[config.mk]
export PLATFORM = asap7
export DESIGN_NAME = pb_event_scheduler
export DESIGN_NICKNAME = d
export VERILOG_FILES = /design/src/rtl/pb_event_scheduler.sv
export SDC_FILE = /design/constraint.sdc
export NUM_CORES = 1
export LEC_CHECK = 0
export BUFFER_PORTS_ARGS = -buffer_cell BUFx2_ASAP7_75t_R
export CAP_MARGIN = 20
export CORE_MARGIN = 1
export CORE_UTILIZATION = 48
export CORNER = TC
export DETAILED_ROUTE_END_ITERATION = 10
export GPL_ROUTABILITY_DRIVEN = 0
export GPL_TIMING_DRIVEN = 0
export HOLD_SLACK_MARGIN = 12.0
export PLACE_DENSITY = 0.73
export SYNTH_ARGS = -nofsm -noshare
export SYNTH_HDL_FRONTEND = slang
export SYNTH_SLANG_ARGS = --single-unit
export TNS_END_PERCENT = 100
[constraint.sdc]
# times in ps, capacitances in fF
create_clock -name clock -period 725 [get_ports clock]
set_input_delay 0 -clock clock [delete_from_list [all_inputs] [get_ports clock]]
set_output_delay 0 -clock clock [all_outputs]
set_load 2 [all_outputs]
[src/rtl/pb_event_scheduler.sv]
// rtl/pb_event_scheduler.sv - round-robin scheduler of debounced push-button press events
//
// Purpose: detects the rising edge of each debounced button, keeps at most one
// pending event per button and offers them one at a time, round-robin, on a
// valid/ready port.
// Optional feature macro: PB_AUTO_REPEAT_EN (held buttons re-fire every
// REPEAT_CYCLES clocks).
//
// Ports:
//   clock         system clock, all state on posedge
//   rst_n         asynchronous active-low reset
//   pb_debounced  debounced button levels, bit i = button i, active-high
//   evt_valid     event offered to consumer
//   evt_id        index of the button whose event is offered
//   evt_ready     consumer accepts the offered event
//   evt_drop      sticky flag: a press was lost because its button was already pending
//   drop_clr      clears evt_drop (a new drop in the same cycle wins)
module pb_event_scheduler #(
    parameter int N_BTN         = 4,
    parameter int ID_W          = 2,
    parameter int REPEAT_CYCLES = 1000
) (
    input  logic              clock,
    input  logic              rst_n,
    input  logic [N_BTN-1:0]  pb_debounced,
    output logic              evt_valid,
    output logic [ID_W-1:0]   evt_id,
    input  logic              evt_ready,
    output logic              evt_drop,
    input  logic              drop_clr
);

    localparam logic [0:0] IDLE  = 1'b0;
    localparam logic [0:0] OFFER = 1'b1;

    if (N_BTN < 2 || N_BTN > 16 || (1 << ID_W) < N_BTN || REPEAT_CYCLES < 2) begin : g_param_check
        $error("pb_event_scheduler: illegal parameter combination");
    end

    logic [0:0]       state;
    logic [N_BTN-1:0] pb_delay;
    logic [N_BTN-1:0] pending;
    logic [ID_W-1:0]  rr_ptr;
    logic [N_BTN-1:0] real_edge;
    logic [N_BTN-1:0] pb_edge;
    logic [ID_W-1:0]  winner;
    logic [N_BTN-1:0] load_mask;
    logic [N_BTN-1:0] pending_nxt;
    logic             take;
    logic             release_offer;
    logic             drop_hit;

    // pb_delay resets to all ones so a button held through reset does not fire.
    assign real_edge = pb_debounced & ~pb_delay;

`ifdef PB_AUTO_REPEAT_EN
    localparam int CNT_W = $clog2(REPEAT_CYCLES);
    localparam logic [CNT_W-1:0] CNT_MAX = CNT_W'(REPEAT_CYCLES - 1);

    logic [CNT_W-1:0] hold_cnt [N_BTN];
    logic [N_BTN-1:0] rpt_edge;

    always_comb begin
        rpt_edge = '0;
        for (int i = 0; i < N_BTN; i++) begin
            rpt_edge[i] = pb_debounced[i] & (hold_cnt[i] == CNT_MAX);
        end
    end

    always_ff @(posedge clock or negedge rst_n) begin
        if (!rst_n) begin
            for (int i = 0; i < N_BTN; i++) hold_cnt[i] <= '0;
        end else begin
            for (int i = 0; i < N_BTN; i++) begin
                if (!pb_debounced[i] || real_edge[i] || hold_cnt[i] == CNT_MAX) begin
                    hold_cnt[i] <= '0;
                end else begin
                    hold_cnt[i] <= hold_cnt[i] + 1'b1;
                end
            end
        end
    end

    assign pb_edge = real_edge | rpt_edge;
`else
    assign pb_edge = real_edge;
`endif

    // Winner: first pending bit after rr_ptr, wrapping. Walking the search order
    // backwards lets the earliest hit overwrite later ones.
    always_comb begin
        logic [ID_W-1:0] idx;
        winner = '0;
        idx    = '0;
        for (int k = N_BTN; k >= 1; k--) begin
            idx = ID_W'((int'(rr_ptr) + k) % N_BTN);
            if (pending[idx]) winner = idx;
        end
    end

    // In OFFER the offered event is already out of pending, so |pending means
    // another event can follow back-to-back on acceptance.
    always_comb begin
        take          = (|pending) && (state == IDLE || evt_ready);
        release_offer = (state == OFFER) && evt_ready && !(|pending);
        load_mask     = '0;
        if (take) load_mask[winner] = 1'b1;
        // A new edge on the button being loaded re-queues it instead of dropping.
        pending_nxt   = (pending & ~load_mask) | pb_edge;
        drop_hit      = |(pb_edge & pending & ~load_mask);
    end

    always_ff @(posedge clock or negedge rst_n) begin
        if (!rst_n) begin
            state     <= IDLE;
            pb_delay  <= '1;
            pending   <= '0;
            rr_ptr    <= ID_W'(N_BTN - 1);
            evt_valid <= 1'b0;
            evt_id    <= '0;
            evt_drop  <= 1'b0;
        end else begin
            pb_delay <= pb_debounced;
            pending  <= pending_nxt;
            if (drop_hit) begin
                evt_drop <= 1'b1;
            end else if (drop_clr) begin
                evt_drop <= 1'b0;
            end
            if (take) begin
                evt_id    <= winner;
                evt_valid <= 1'b1;
                rr_ptr    <= winner;
                state     <= OFFER;
            end else if (release_offer) begin
                evt_valid <= 1'b0;
                state     <= IDLE;
            end
        end
    end

endmodule

==> impl_results.md, run 1 <==
* Slew HR at 0.789
* Critical-path cell list: AND4x2 -> OR2x2 -> OR3x2 -> OA21x2 -> OR4x1
* Cell Pwr Density at 7120 nW/um^2
* Top delay family on crit path: simple AND/OR/NAND/NOR gates
* Max Root-Sink Buffers at 2
* Worst Tran Pin Value at 67.6 ps
* CTS sink cnt at 14
* Port bufs at 11
* Dpl hpwl at 130 um
* Largest net degree at the start of global routing at 15
* Final Critical Period at 263 ps
* Min-Delay Path Class: in -> reg
* Clock Tree Root: BUFx2
* Clk Latency, worst-skew pair at 41 ps
* GRT Util Overall at 0.0587
* Synth Cell Area at 10.1 um^2
* Worst endpoint data arrival time at 302 ps
* Antenna-violating nets left at 0
* Die W at 6.58 um
* Vias post-DR at 789
* Status: finished clean
* Startpoint Class: flop
* M2 Wirelength at 60 um
* N_diodes at 0
* Final hold violations at 0
* Max layer used: M5
* LEAKAGE at 8.78 nW
* Post-Route Setup TNS at 0 ps
* Fin. max-slew vios at 0
* Xor/xnor cell area share of the yosys netlist at 0
* Design Area, Final at 14.3 um^2
* Most used DFF post-synth: DFFASRHQNx1
* Ys Warns at 1
* Maximum vdd drop at 2500 uV
* Dominant cells by area after synthesis: DFFASRHQNx1 53%, OA21x2 8.1%, OAI21x1 4.6%
* Layout cell share with drive strength beyond 1 at 0.447
* Most frequent cell after synthesis: DFFASRHQNx1
* Seq cells post-synth at 14
* CTS H-Tree Depth at 1
* Dpl ws at 465 ps
* Synth cell types at 20
* Nets at 124
* Clock transition at the registers of the reported paths at 24 ps
* Post-CTS setup buffers at 0
* Largest family of logic cells by synthesized area: compound AO/OA/AOI/OAI gates
* Hold WS at 17.4 ps
* 1st-iter DRT viols at 26
* Sequential-to-total area share from yosys stat at 0.528
* # IOs at 12
* Router iterations before antenna repair at 3
* Top cells by count, synth: 14 x DFFASRHQNx1, 9 x INVx1, 8 x OA21x2
* Simple-gate share of the synthesized area at 0.128
* CTS tree: done
* Aggregate routed wire length at 185 um
* CTS buffer count at 3
* Worst Clk Skew at 3.19 ps
* Asr flop ratio synth at 1.00
* P&R area growth vs syn at 41.7%
* Rows at 16
* Crit path buffers/inverters at 0
* Largest stage delay on the critical path at 80 ps
* Grt ovf at 0
* Area post-placement at 12.4 um^2
* # DRC at 0
* Adder-cell share of the synthesized area at 0
* Required time at the worst-slack endpoint at 764 ps
* Via-to-Cell Ratio at 5.40
* CP endpoint kind: flop
* Critical path type: reg -> reg
* Maxcap violations at 0
* Avg Inst Size Synth at 0.157 um^2
* Full die area at 43.3 um^2
* Die Height at 6.58 um
* Starting density of the core at 0.513
* Fmax at 3800 MHz
* Post-synthesis compound-gate area fraction at 0.301
* Final Setup Violations at 0
* Final design utilization at 0.728
* Post_cts resized at 0
* PnR worst setup slack at 462 ps
* Critical-path top delay cell: DFFASRHQNx1
* Per-cell routed wire length at 1.27 um
* Mapped Cells at 64
* Number of global-route vias before repair at 847
* M4 Wirelength at 15 um
* Post-synth top area cell: DFFASRHQNx1
* Critical-path maximum fanout at 6
* First-pass GRT wire length at 323 um
* Placeable core area at 19.6 um^2
* WL M3 at 100 um
* Crit share post-route at 0.363
* Post-synth top area share at 0.528
* RSZ-0062 raised after global routing: false
per-stage QoR:
stage | power, mW | std cells
2_1_floorplan | 0.0802 | 77
4_1_cts | 0.102 | 146
3_3_place_gp | 0.0885 | 120
3_5_place_dp | 0.0891 | 120
6_report | 0.102 | 146
5_1_grt | 0.106 | 146
kinds of logic after synthesis:
group,after synthesis
other,1
AND/OR/NAND/NOR,14
buffers and inverters,9
AO/OA/AOI/OAI,26
flip-flops,14
flip-flops by register name, summed over array words and instances, names as in the netlist:
register	count
rr_ptr	2
evt_drop	1
evt_id	2
evt_valid	1
pending	4
pb_delay	4
worst reg2reg max path, delay by kind of cell (launching register included):
| family | cells | stage delay [ps] |
|---|---|---|
| AND/OR/NAND/NOR | 4 | 151 |
| AO/OA/AOI/OAI | 1 | 30 |
| flip-flops | 1 | 80 |
report_power, final:
part | switching (mW) | internal (mW) | total, mW
clock | 0.00668 | 0.00429 | 0.0110
sequential | 0.00910 | 0.0325 | 0.0416
combinational | 0.0248 | 0.0242 | 0.0490
worst paths after layout:
kind	start	end	slack [ps]	cells past startpoint
min reg2reg	evt_id[1]	evt_id[1]	57	1
min in group asynchronous	rst_n	pending[0]	22	5
max reg2reg	pending[0]	evt_drop	462	5
max	pending[0]	evt_drop	462	5
min	evt_ready	evt_valid	17	5
max in group asynchronous	rst_n	rr_ptr[0]	658	5
layout by cell type, fill, tap and decap left out:
cell type    instances
NOR2x1               2
OA21x2               8
AO221x1              1
INVx1                9
BUFx2               37
DFFASRHQNx1         14
OR2x2                2
OAI21x1              4
AO22x1               2
AND3x1               4
AO21x1               4
AND4x2               1
AOI221x1             2
OR4x1                1
AO32x1               1
OR3x2                1
AND2x2               1
AOI21x1              3
TIEHIx1             14
NAND2x1              2
OA211x2              1
metal layers:
layer	global-route usage	vias to the layer above
M4	0.0218	13
M1	-	314
M2	0.105	422
M3	0.132	40
M5	0.0264	0
M7	0	-
M6	0	0
area by class of cell:
type | count | area, um^2
Tie cell | 14 | 0.612
Multi-Input combinational cell | 40 | 4.32
Sequential cell | 14 | 5.31
Inverter | 9 | 0.394
Fill cell | 93 | 5.34
Tap cell | 32 | 0.933
Clock buffer | 3 | 0.219
Timing Repair Buffer | 34 | 2.48
timing repair:
item,4_1_cts,5_1_grt
endpoints found under the setup margin,0,0
endpoints found under the hold margin,27,0
hold buffers,23,0
Note: power is estimated with default switching activity, not from simulation.
==> inputs of run 2 (changes only) <==
ABC_AREA = 1   (was unset)
CORE_ASPECT_RATIO = 1.4   (was unset)
PLACE_DENSITY = 0.71   (was 0.73)
clock period = 260 ps   (was 725 ps; I/O delays follow)
==> impl_results.md, run 2 <==
* Status: finished with violations
* Violated checks: negative setup slack
* CTS buffer count at 3 (unchanged)
* First-pass GRT wire length at 465 um (+44%)
* GRT Util Overall at 0.0661 (+0.00743)
* Filler cell count at 163 (+75%)
* Largest stage delay on the critical path at 63 ps (-17 ps)
* Most frequent cells in the layout: 39 x BUFx2, 19 x INVx1, 18 x BUFx3
* Via-to-Cell Ratio at 5.05 (-6.6%)
* Number of global-route vias before repair at 1,130 (+33%)
* Commonest non-fill, non-tap cell in the layout: BUFx2
* Mapped Cells at 109 (+70%)
* Synth cell types at 24 (+20%)
* Clock transition at the registers of the reported paths at 22 ps (-2 ps)
* Clk Latency, worst-skew pair at 42 ps (about the same)
* Rows at 23 (+7)
* Critical-path cell list: BUFx12 -> INVx8 -> NAND2x1 -> NAND2x1 -> NAND2x1 -> INVx1 -> AOI21x1 -> NAND2x2 -> NAND2x1 -> AOI21x1 -> NOR2x1 -> NAND3x1
* Max Root-Sink Buffers at 2 (unchanged)
* Vias post-DR at 1,131 (+43%)
* P&R area growth vs syn at 44.3%
* Critical-path maximum fanout at 8 (+2)
* # DRC at 0 (unchanged)
* N_diodes at 0 (unchanged)
* CTS sink cnt at 14 (unchanged)
* Dpl hpwl at 186 um (+43%)
* Most used DFF post-synth: DFFASRHQNx1
* Hold WS at 14.3 ps (-3.14 ps)
* Worst endpoint data arrival time at 327 ps (+25 ps)
* Top cells by count, synth: 19 x INVx1, 15 x NOR2x1, 14 x DFFASRHQNx1, 14 x OAI21x1, 11 x NAND2x1
* Seq cells post-synth at 14 (unchanged)
* Post-Place Cells at 179 (+49%)
* Worst Clk Skew at 3.87 ps (+0.674 ps)
* Aggregate routed wire length at 271 um (+46%)
* Per-cell routed wire length at 1.21 um (-4.5%)
* CP endpoint kind: flop
* Top cell by count, worst path: NAND2x1
* Required time at the worst-slack endpoint at 284 ps (-480 ps)
* PnR worst setup slack at -43.2 ps (-505 ps)
* Sequential-to-total area share from yosys stat at 0.368 (-0.160)
* Asr flop ratio synth at 1.00 (unchanged)
* # IOs at 12 (unchanged)
* CTS H-Tree Depth at 1 (unchanged)
* Post-synth top area share at 0.368 (-0.160)
* Layout cell share with drive strength beyond 1 at 0.388 (-0.0597)
* Critical-path top delay cell: DFFASRHQNx1
* Maxcap violations at 0 (unchanged)
* Startpoint Class: flop
* Area post-placement at 17.2 um^2 (+39%)
* Fmax at 3300 MHz (-13%)
* Critical path type: reg -> reg
* Die W at 6.63 um (+0.85%)
* Dominant cells by area after synthesis: DFFASRHQNx1 37%, OAI21x1 11%, NOR2x1 9.1%
* Design Area, Final at 20.8 um^2 (+46%)
* Full die area at 56.3 um^2 (+30%)
* Post-synth top area cell: DFFASRHQNx1
* Fin. max-slew vios at 0 (unchanged)
* Die Height at 8.49 um (+29%)
* Ys Warns at 1 (unchanged)
* Final Non-Filler Cells at 224 (+53%)
* Final Setup Violations at 9 (+9)
* Port bufs at 11 (unchanged)
* Largest net degree at the start of global routing at 15 (unchanged)
* Nets at 188 (+52%)
* RSZ-0062 raised after global routing: true
* Clock Tree Root: BUFx2
* Final Critical Period at 303 ps (+39.8 ps)
* Final hold violations at 0 (unchanged)
* Min-Delay Path Class: in -> reg
* Starting density of the core at 0.506 (-0.00699)
* Avg Inst Size Synth at 0.132 um^2 (-16%)
* Router iterations before antenna repair at 2 (-1)
* Crit share post-route at 1.17 (+0.803)
* Regs by FF count: pb_delay: 4 flops, pending: 4 flops
* Placeable core area at 28.5 um^2 (+45%)
* Worst Tran Pin Value at 72.2 ps (+4.66 ps)
* Slew HR at 0.774 (-0.0146)
* CTS tree: done
* Dpl ws at -51.4 ps (-516 ps)
* Grt ovf at 0 (unchanged)
* Synth Cell Area at 14.4 um^2 (+43%)
* Antenna-violating nets left at 0 (unchanged)
* Most frequent cell after synthesis: INVx1
* 1st-iter DRT viols at 15 (-42%)
==> run 2: changes by cell type after synthesis, sizes merged, moves of 3 or more <==
| cell | change |
|---|---|
| NOR2 | +13 |
| INV | +11 |
| NAND2 | +11 |
| OAI21 | +10 |
| OA21 | -7 |
| AOI21 | +6 |
| AO21 | +4 |
| AND3 | -3 |
| BUF | +3 |
| NAND3 | +3 |
==> run 2: layout make-up <==
cell class,count,area [um^2],area share
Timing Repair Buffer,53,4.13,0.198
Inverter,20,0.977,0.0469
Tie cell,14,0.612,0.0294
Multi-Input combinational cell,71,7.74,0.372
Buffer,3,0.510,0.0245
Clock buffer,3,0.219,0.0105
Sequential cell,14,5.31,0.255
Tap cell,46,1.34,0.0644
==> run 2: repair_timing <==
action | CTS | global route
setup buffers | 11 | 7
endpoints found under the hold margin | 24 | 0
gates resized for setup | 1 | 0
hold buffers | 24 | 0
endpoints found under the setup margin | 9 | 9
pin swaps | 12 | 3
==> run 2: path summary, 6_finish.rpt <==
kind | startpoint | to | slack, ps | cells past startpoint
min in group asynchronous | rst_n | evt_drop | 23 | 5
max in group asynchronous | rst_n | rr_ptr[1] | 187 | 5
min | evt_ready | evt_valid | 14 | 5
min reg2reg | pb_delay[2] | pending[2] | 63 | 2
max reg2reg | rr_ptr[0] | evt_drop | -43 | 12
max | rr_ptr[0] | evt_drop | -43 | 12
==> run 2: routing by layer <==
layer | part of all wire | vias to the layer above | wire length, um | global-route usage
M7 | 0 | - | 0 | 0
M6 | 0 | 0 | 0 | 0
M5 | 0.037 | 0 | 10 | 0.0224
M4 | 0.048 | 12 | 13 | 0.00919
M3 | 0.59 | 41 | 159 | 0.160
M2 | 0.32 | 611 | 88 | 0.124
M1 | - | 467 | - | -
==> run 2: critical path: cells and delay by family (launching register included) <==
family                 cells  cell delay, ps
AO/OA/AOI/OAI              2              37
buffers and inverters      3              62
flip-flops                 1              63
AND/OR/NAND/NOR            7             121
==> run 2: cell families (layout without fill, tap and decap cells) <==
kind of cell,Yosys count,after routing,share of synthesized area
XOR/XNOR,2,2,0.0242
AO/OA/AOI/OAI,33,33,0.253
buffers and inverters,23,79,0.105
other,1,14,0.00303
flip-flops,14,14,0.368
AND/OR/NAND/NOR,36,36,0.247
==> run 2: stage by stage <==
stage / utilization / TNS, ps
after floorplan: - / -150
after global placement: 0.605 / -273
after detailed placement: 0.605 / -295
after CTS: 0.709 / -269
after global routing: 0.731 / -384
final: 0.731 / -290
Power of run 2 is not shown: default switching activity piles up to over one toggle a cycle in this logic, so the estimate is an artifact.
==> inputs of run 3 (changes only) <==
BUFFER_PORTS_ARGS = -buffer_cell BUFx4_ASAP7_75t_R   (was -buffer_cell BUFx2_ASAP7_75t_R)
SKIP_CTS_REPAIR_TIMING = 1   (was unset)
==> impl_results.md, run 3 (synthesized netlist as in run 2, its figures left out) <==
* PnR worst setup slack at -42.9 ps (+0.364 ps)
* Regs by FF count: pb_delay: 4 flops, pending: 4 flops
* Final Setup Violations at 8 (-1)
* Clock transition at the registers of the reported paths at 23 ps (about the same)
* WL M3 at 142 um (-11%)
* M2 Wirelength at 79 um (-10%)
* Design Area, Final at 20.1 um^2 (-3.5%)
* CTS H-Tree Depth at 1 (unchanged)
* Largest net degree at the start of global routing at 15 (unchanged)
* Status: finished with violations
* Layout cell share with drive strength beyond 1 at 0.344 (-0.0441)
* Full die area at 56.3 um^2 (unchanged)
* Area post-placement at 17.6 um^2 (+1.9%)
* Filler cell count at 169 (+3.7%)
* CP endpoint kind: flop
* Vias post-DR at 1,051 (-7.1%)
* N_diodes at 0 (unchanged)
* Startpoint Class: flop
* P&R area growth vs syn at 39.3%
* Per-cell routed wire length at 1.15 um (-4.7%)
* Critical-path maximum fanout at 8 (unchanged)
* Max Root-Sink Buffers at 2 (unchanged)
* Required time at the worst-slack endpoint at 284 ps (about the same)
* Critical path type: reg -> reg
* Via-to-Cell Ratio at 5.03 (-0.40%)
* CTS buffer count at 3 (unchanged)
* Die W at 6.63 um (unchanged)
* Fmax at 3300 MHz (+0.12%)
* Final Critical Period at 303 ps (-0.364 ps)
* Maxcap violations at 0 (unchanged)
* # DRC at 0 (unchanged)
* Slew HR at 0.779 (+0.00454)
* Number of global-route vias before repair at 950 (-16%)
* CTS tree: done
* Starting density of the core at 0.506 (unchanged)
* M4 Wirelength at 7 um (-46%)
* CTS sink cnt at 14 (unchanged)
* Nets at 173 (-8.0%)
* Clock Tree Root: BUFx2
* Worst Clk Skew at 3.13 ps (-0.732 ps)
* Rows at 23 (unchanged)
* Placeable core area at 28.5 um^2 (unchanged)
* Worst Tran Pin Value at 70.8 ps (-1.45 ps)
* Violated checks: negative setup slack
* Commonest non-fill, non-tap cell in the layout: BUFx2
* Final hold violations at 0 (unchanged)
* Grt ovf at 0 (unchanged)
* Crit share post-route at 1.16 (-0.00140)
* Post-Place Cells at 179 (unchanged)
* First-pass GRT wire length at 386 um (-17%)
* Die Height at 8.49 um (unchanged)
* Aggregate routed wire length at 241 um (-11%)
* RSZ-0062 raised after global routing: true
* Port bufs at 11 (unchanged)
* Fin. max-slew vios at 0 (unchanged)
* Max layer used: M5
* Min-Delay Path Class: in -> async
* Final design utilization at 0.705 (-0.0256)
* Dpl hpwl at 191 um (+3.0%)
* Hold WS at 11.7 ps (-2.60 ps)
* Final Non-Filler Cells at 209 (-6.7%)
* Most frequent cells in the layout: 23 x BUFx2, 18 x INVx1, 14 x OAI21x1, 14 x DFFASRHQNx1, 14 x TIEHIx1
* Clk Latency, worst-skew pair at 41 ps (about the same)
* # IOs at 12 (unchanged)
* Worst endpoint data arrival time at 327 ps (about the same)
* 1st-iter DRT viols at 6 (-9)
* GRT Util Overall at 0.0567 (-0.00943)
* Router iterations before antenna repair at 2 (unchanged)
* Antenna-violating nets left at 0 (unchanged)
## run 3: cell types whose count changed in the layout (fill, tap and decap cells not counted)
cell    delta
BUFx2     -16
BUFx4     +11
BUFx3     -10
INVx1      -1
INVx11     +1
INVx2      +1
INVx8      -1
NOR3x1     -1
NOR3x2     +1
## run 3: area by class of cell
type / count / area [um^2] / area share
clock buffer: 3 / 0.219 / 0.0109
tap: 46 / 1.34 / 0.0667
sequential: 14 / 5.31 / 0.264
inverter: 20 / 1.04 / 0.0515
multi-input combinational: 71 / 7.87 / 0.392
timing repair buffer: 38 / 3.21 / 0.160
tie: 14 / 0.612 / 0.0305
buffer: 3 / 0.510 / 0.0254
## run 3: metrics by stage
stage	worst slack [ps]	setup TNS [ps]
after floorplan	-32.6	-150
after global placement	-49.8	-279
after detailed placement	-52.7	-298
after CTS	-49.0	-305
after global routing	-54.1	-347
final	-42.9	-248
## run 3: final timing paths
| kind | from | cells after the start | slack (ps) | end |
|---|---|---|---|---|
| setup / recovery | rr_ptr[0] | 10 | -43 | evt_drop |
| hold / removal | rst_n | 4 | 12 | pending[0] |
| min in group clock | pb_debounced[1] | 4 | 17 | pb_delay[1] |
| max in group asynchronous | rst_n | 4 | 200 | rr_ptr[1] |
| setup reg to reg | rr_ptr[0] | 10 | -43 | evt_drop |
| hold reg to reg | pb_delay[2] | 2 | 64 | pending[2] |
## run 3: routing by layer
| metal | vias to the layer above | GRT usage |
|---|---|---|
| M1 | 435 | - |
| M2 | 581 | 0.103 |
| M3 | 23 | 0.125 |
| M4 | 12 | 0.0138 |
| M5 | 0 | 0.0341 |
| M6 | 0 | 0 |
| M7 | - | 0 |
## run 3: critical path, cell delays in order, from the launching register on
cell and delay [ps]:
DFFASRHQNx1 61, BUFx12 32, XOR2x1 34, OAI21x1 28, NAND2x2 23, AOI21x1 20, NAND2x2 24, NAND2x1 15
AOI21x1 16, NOR2x1 15, NAND3x1 14
Power of run 3 is left out for the same reason.
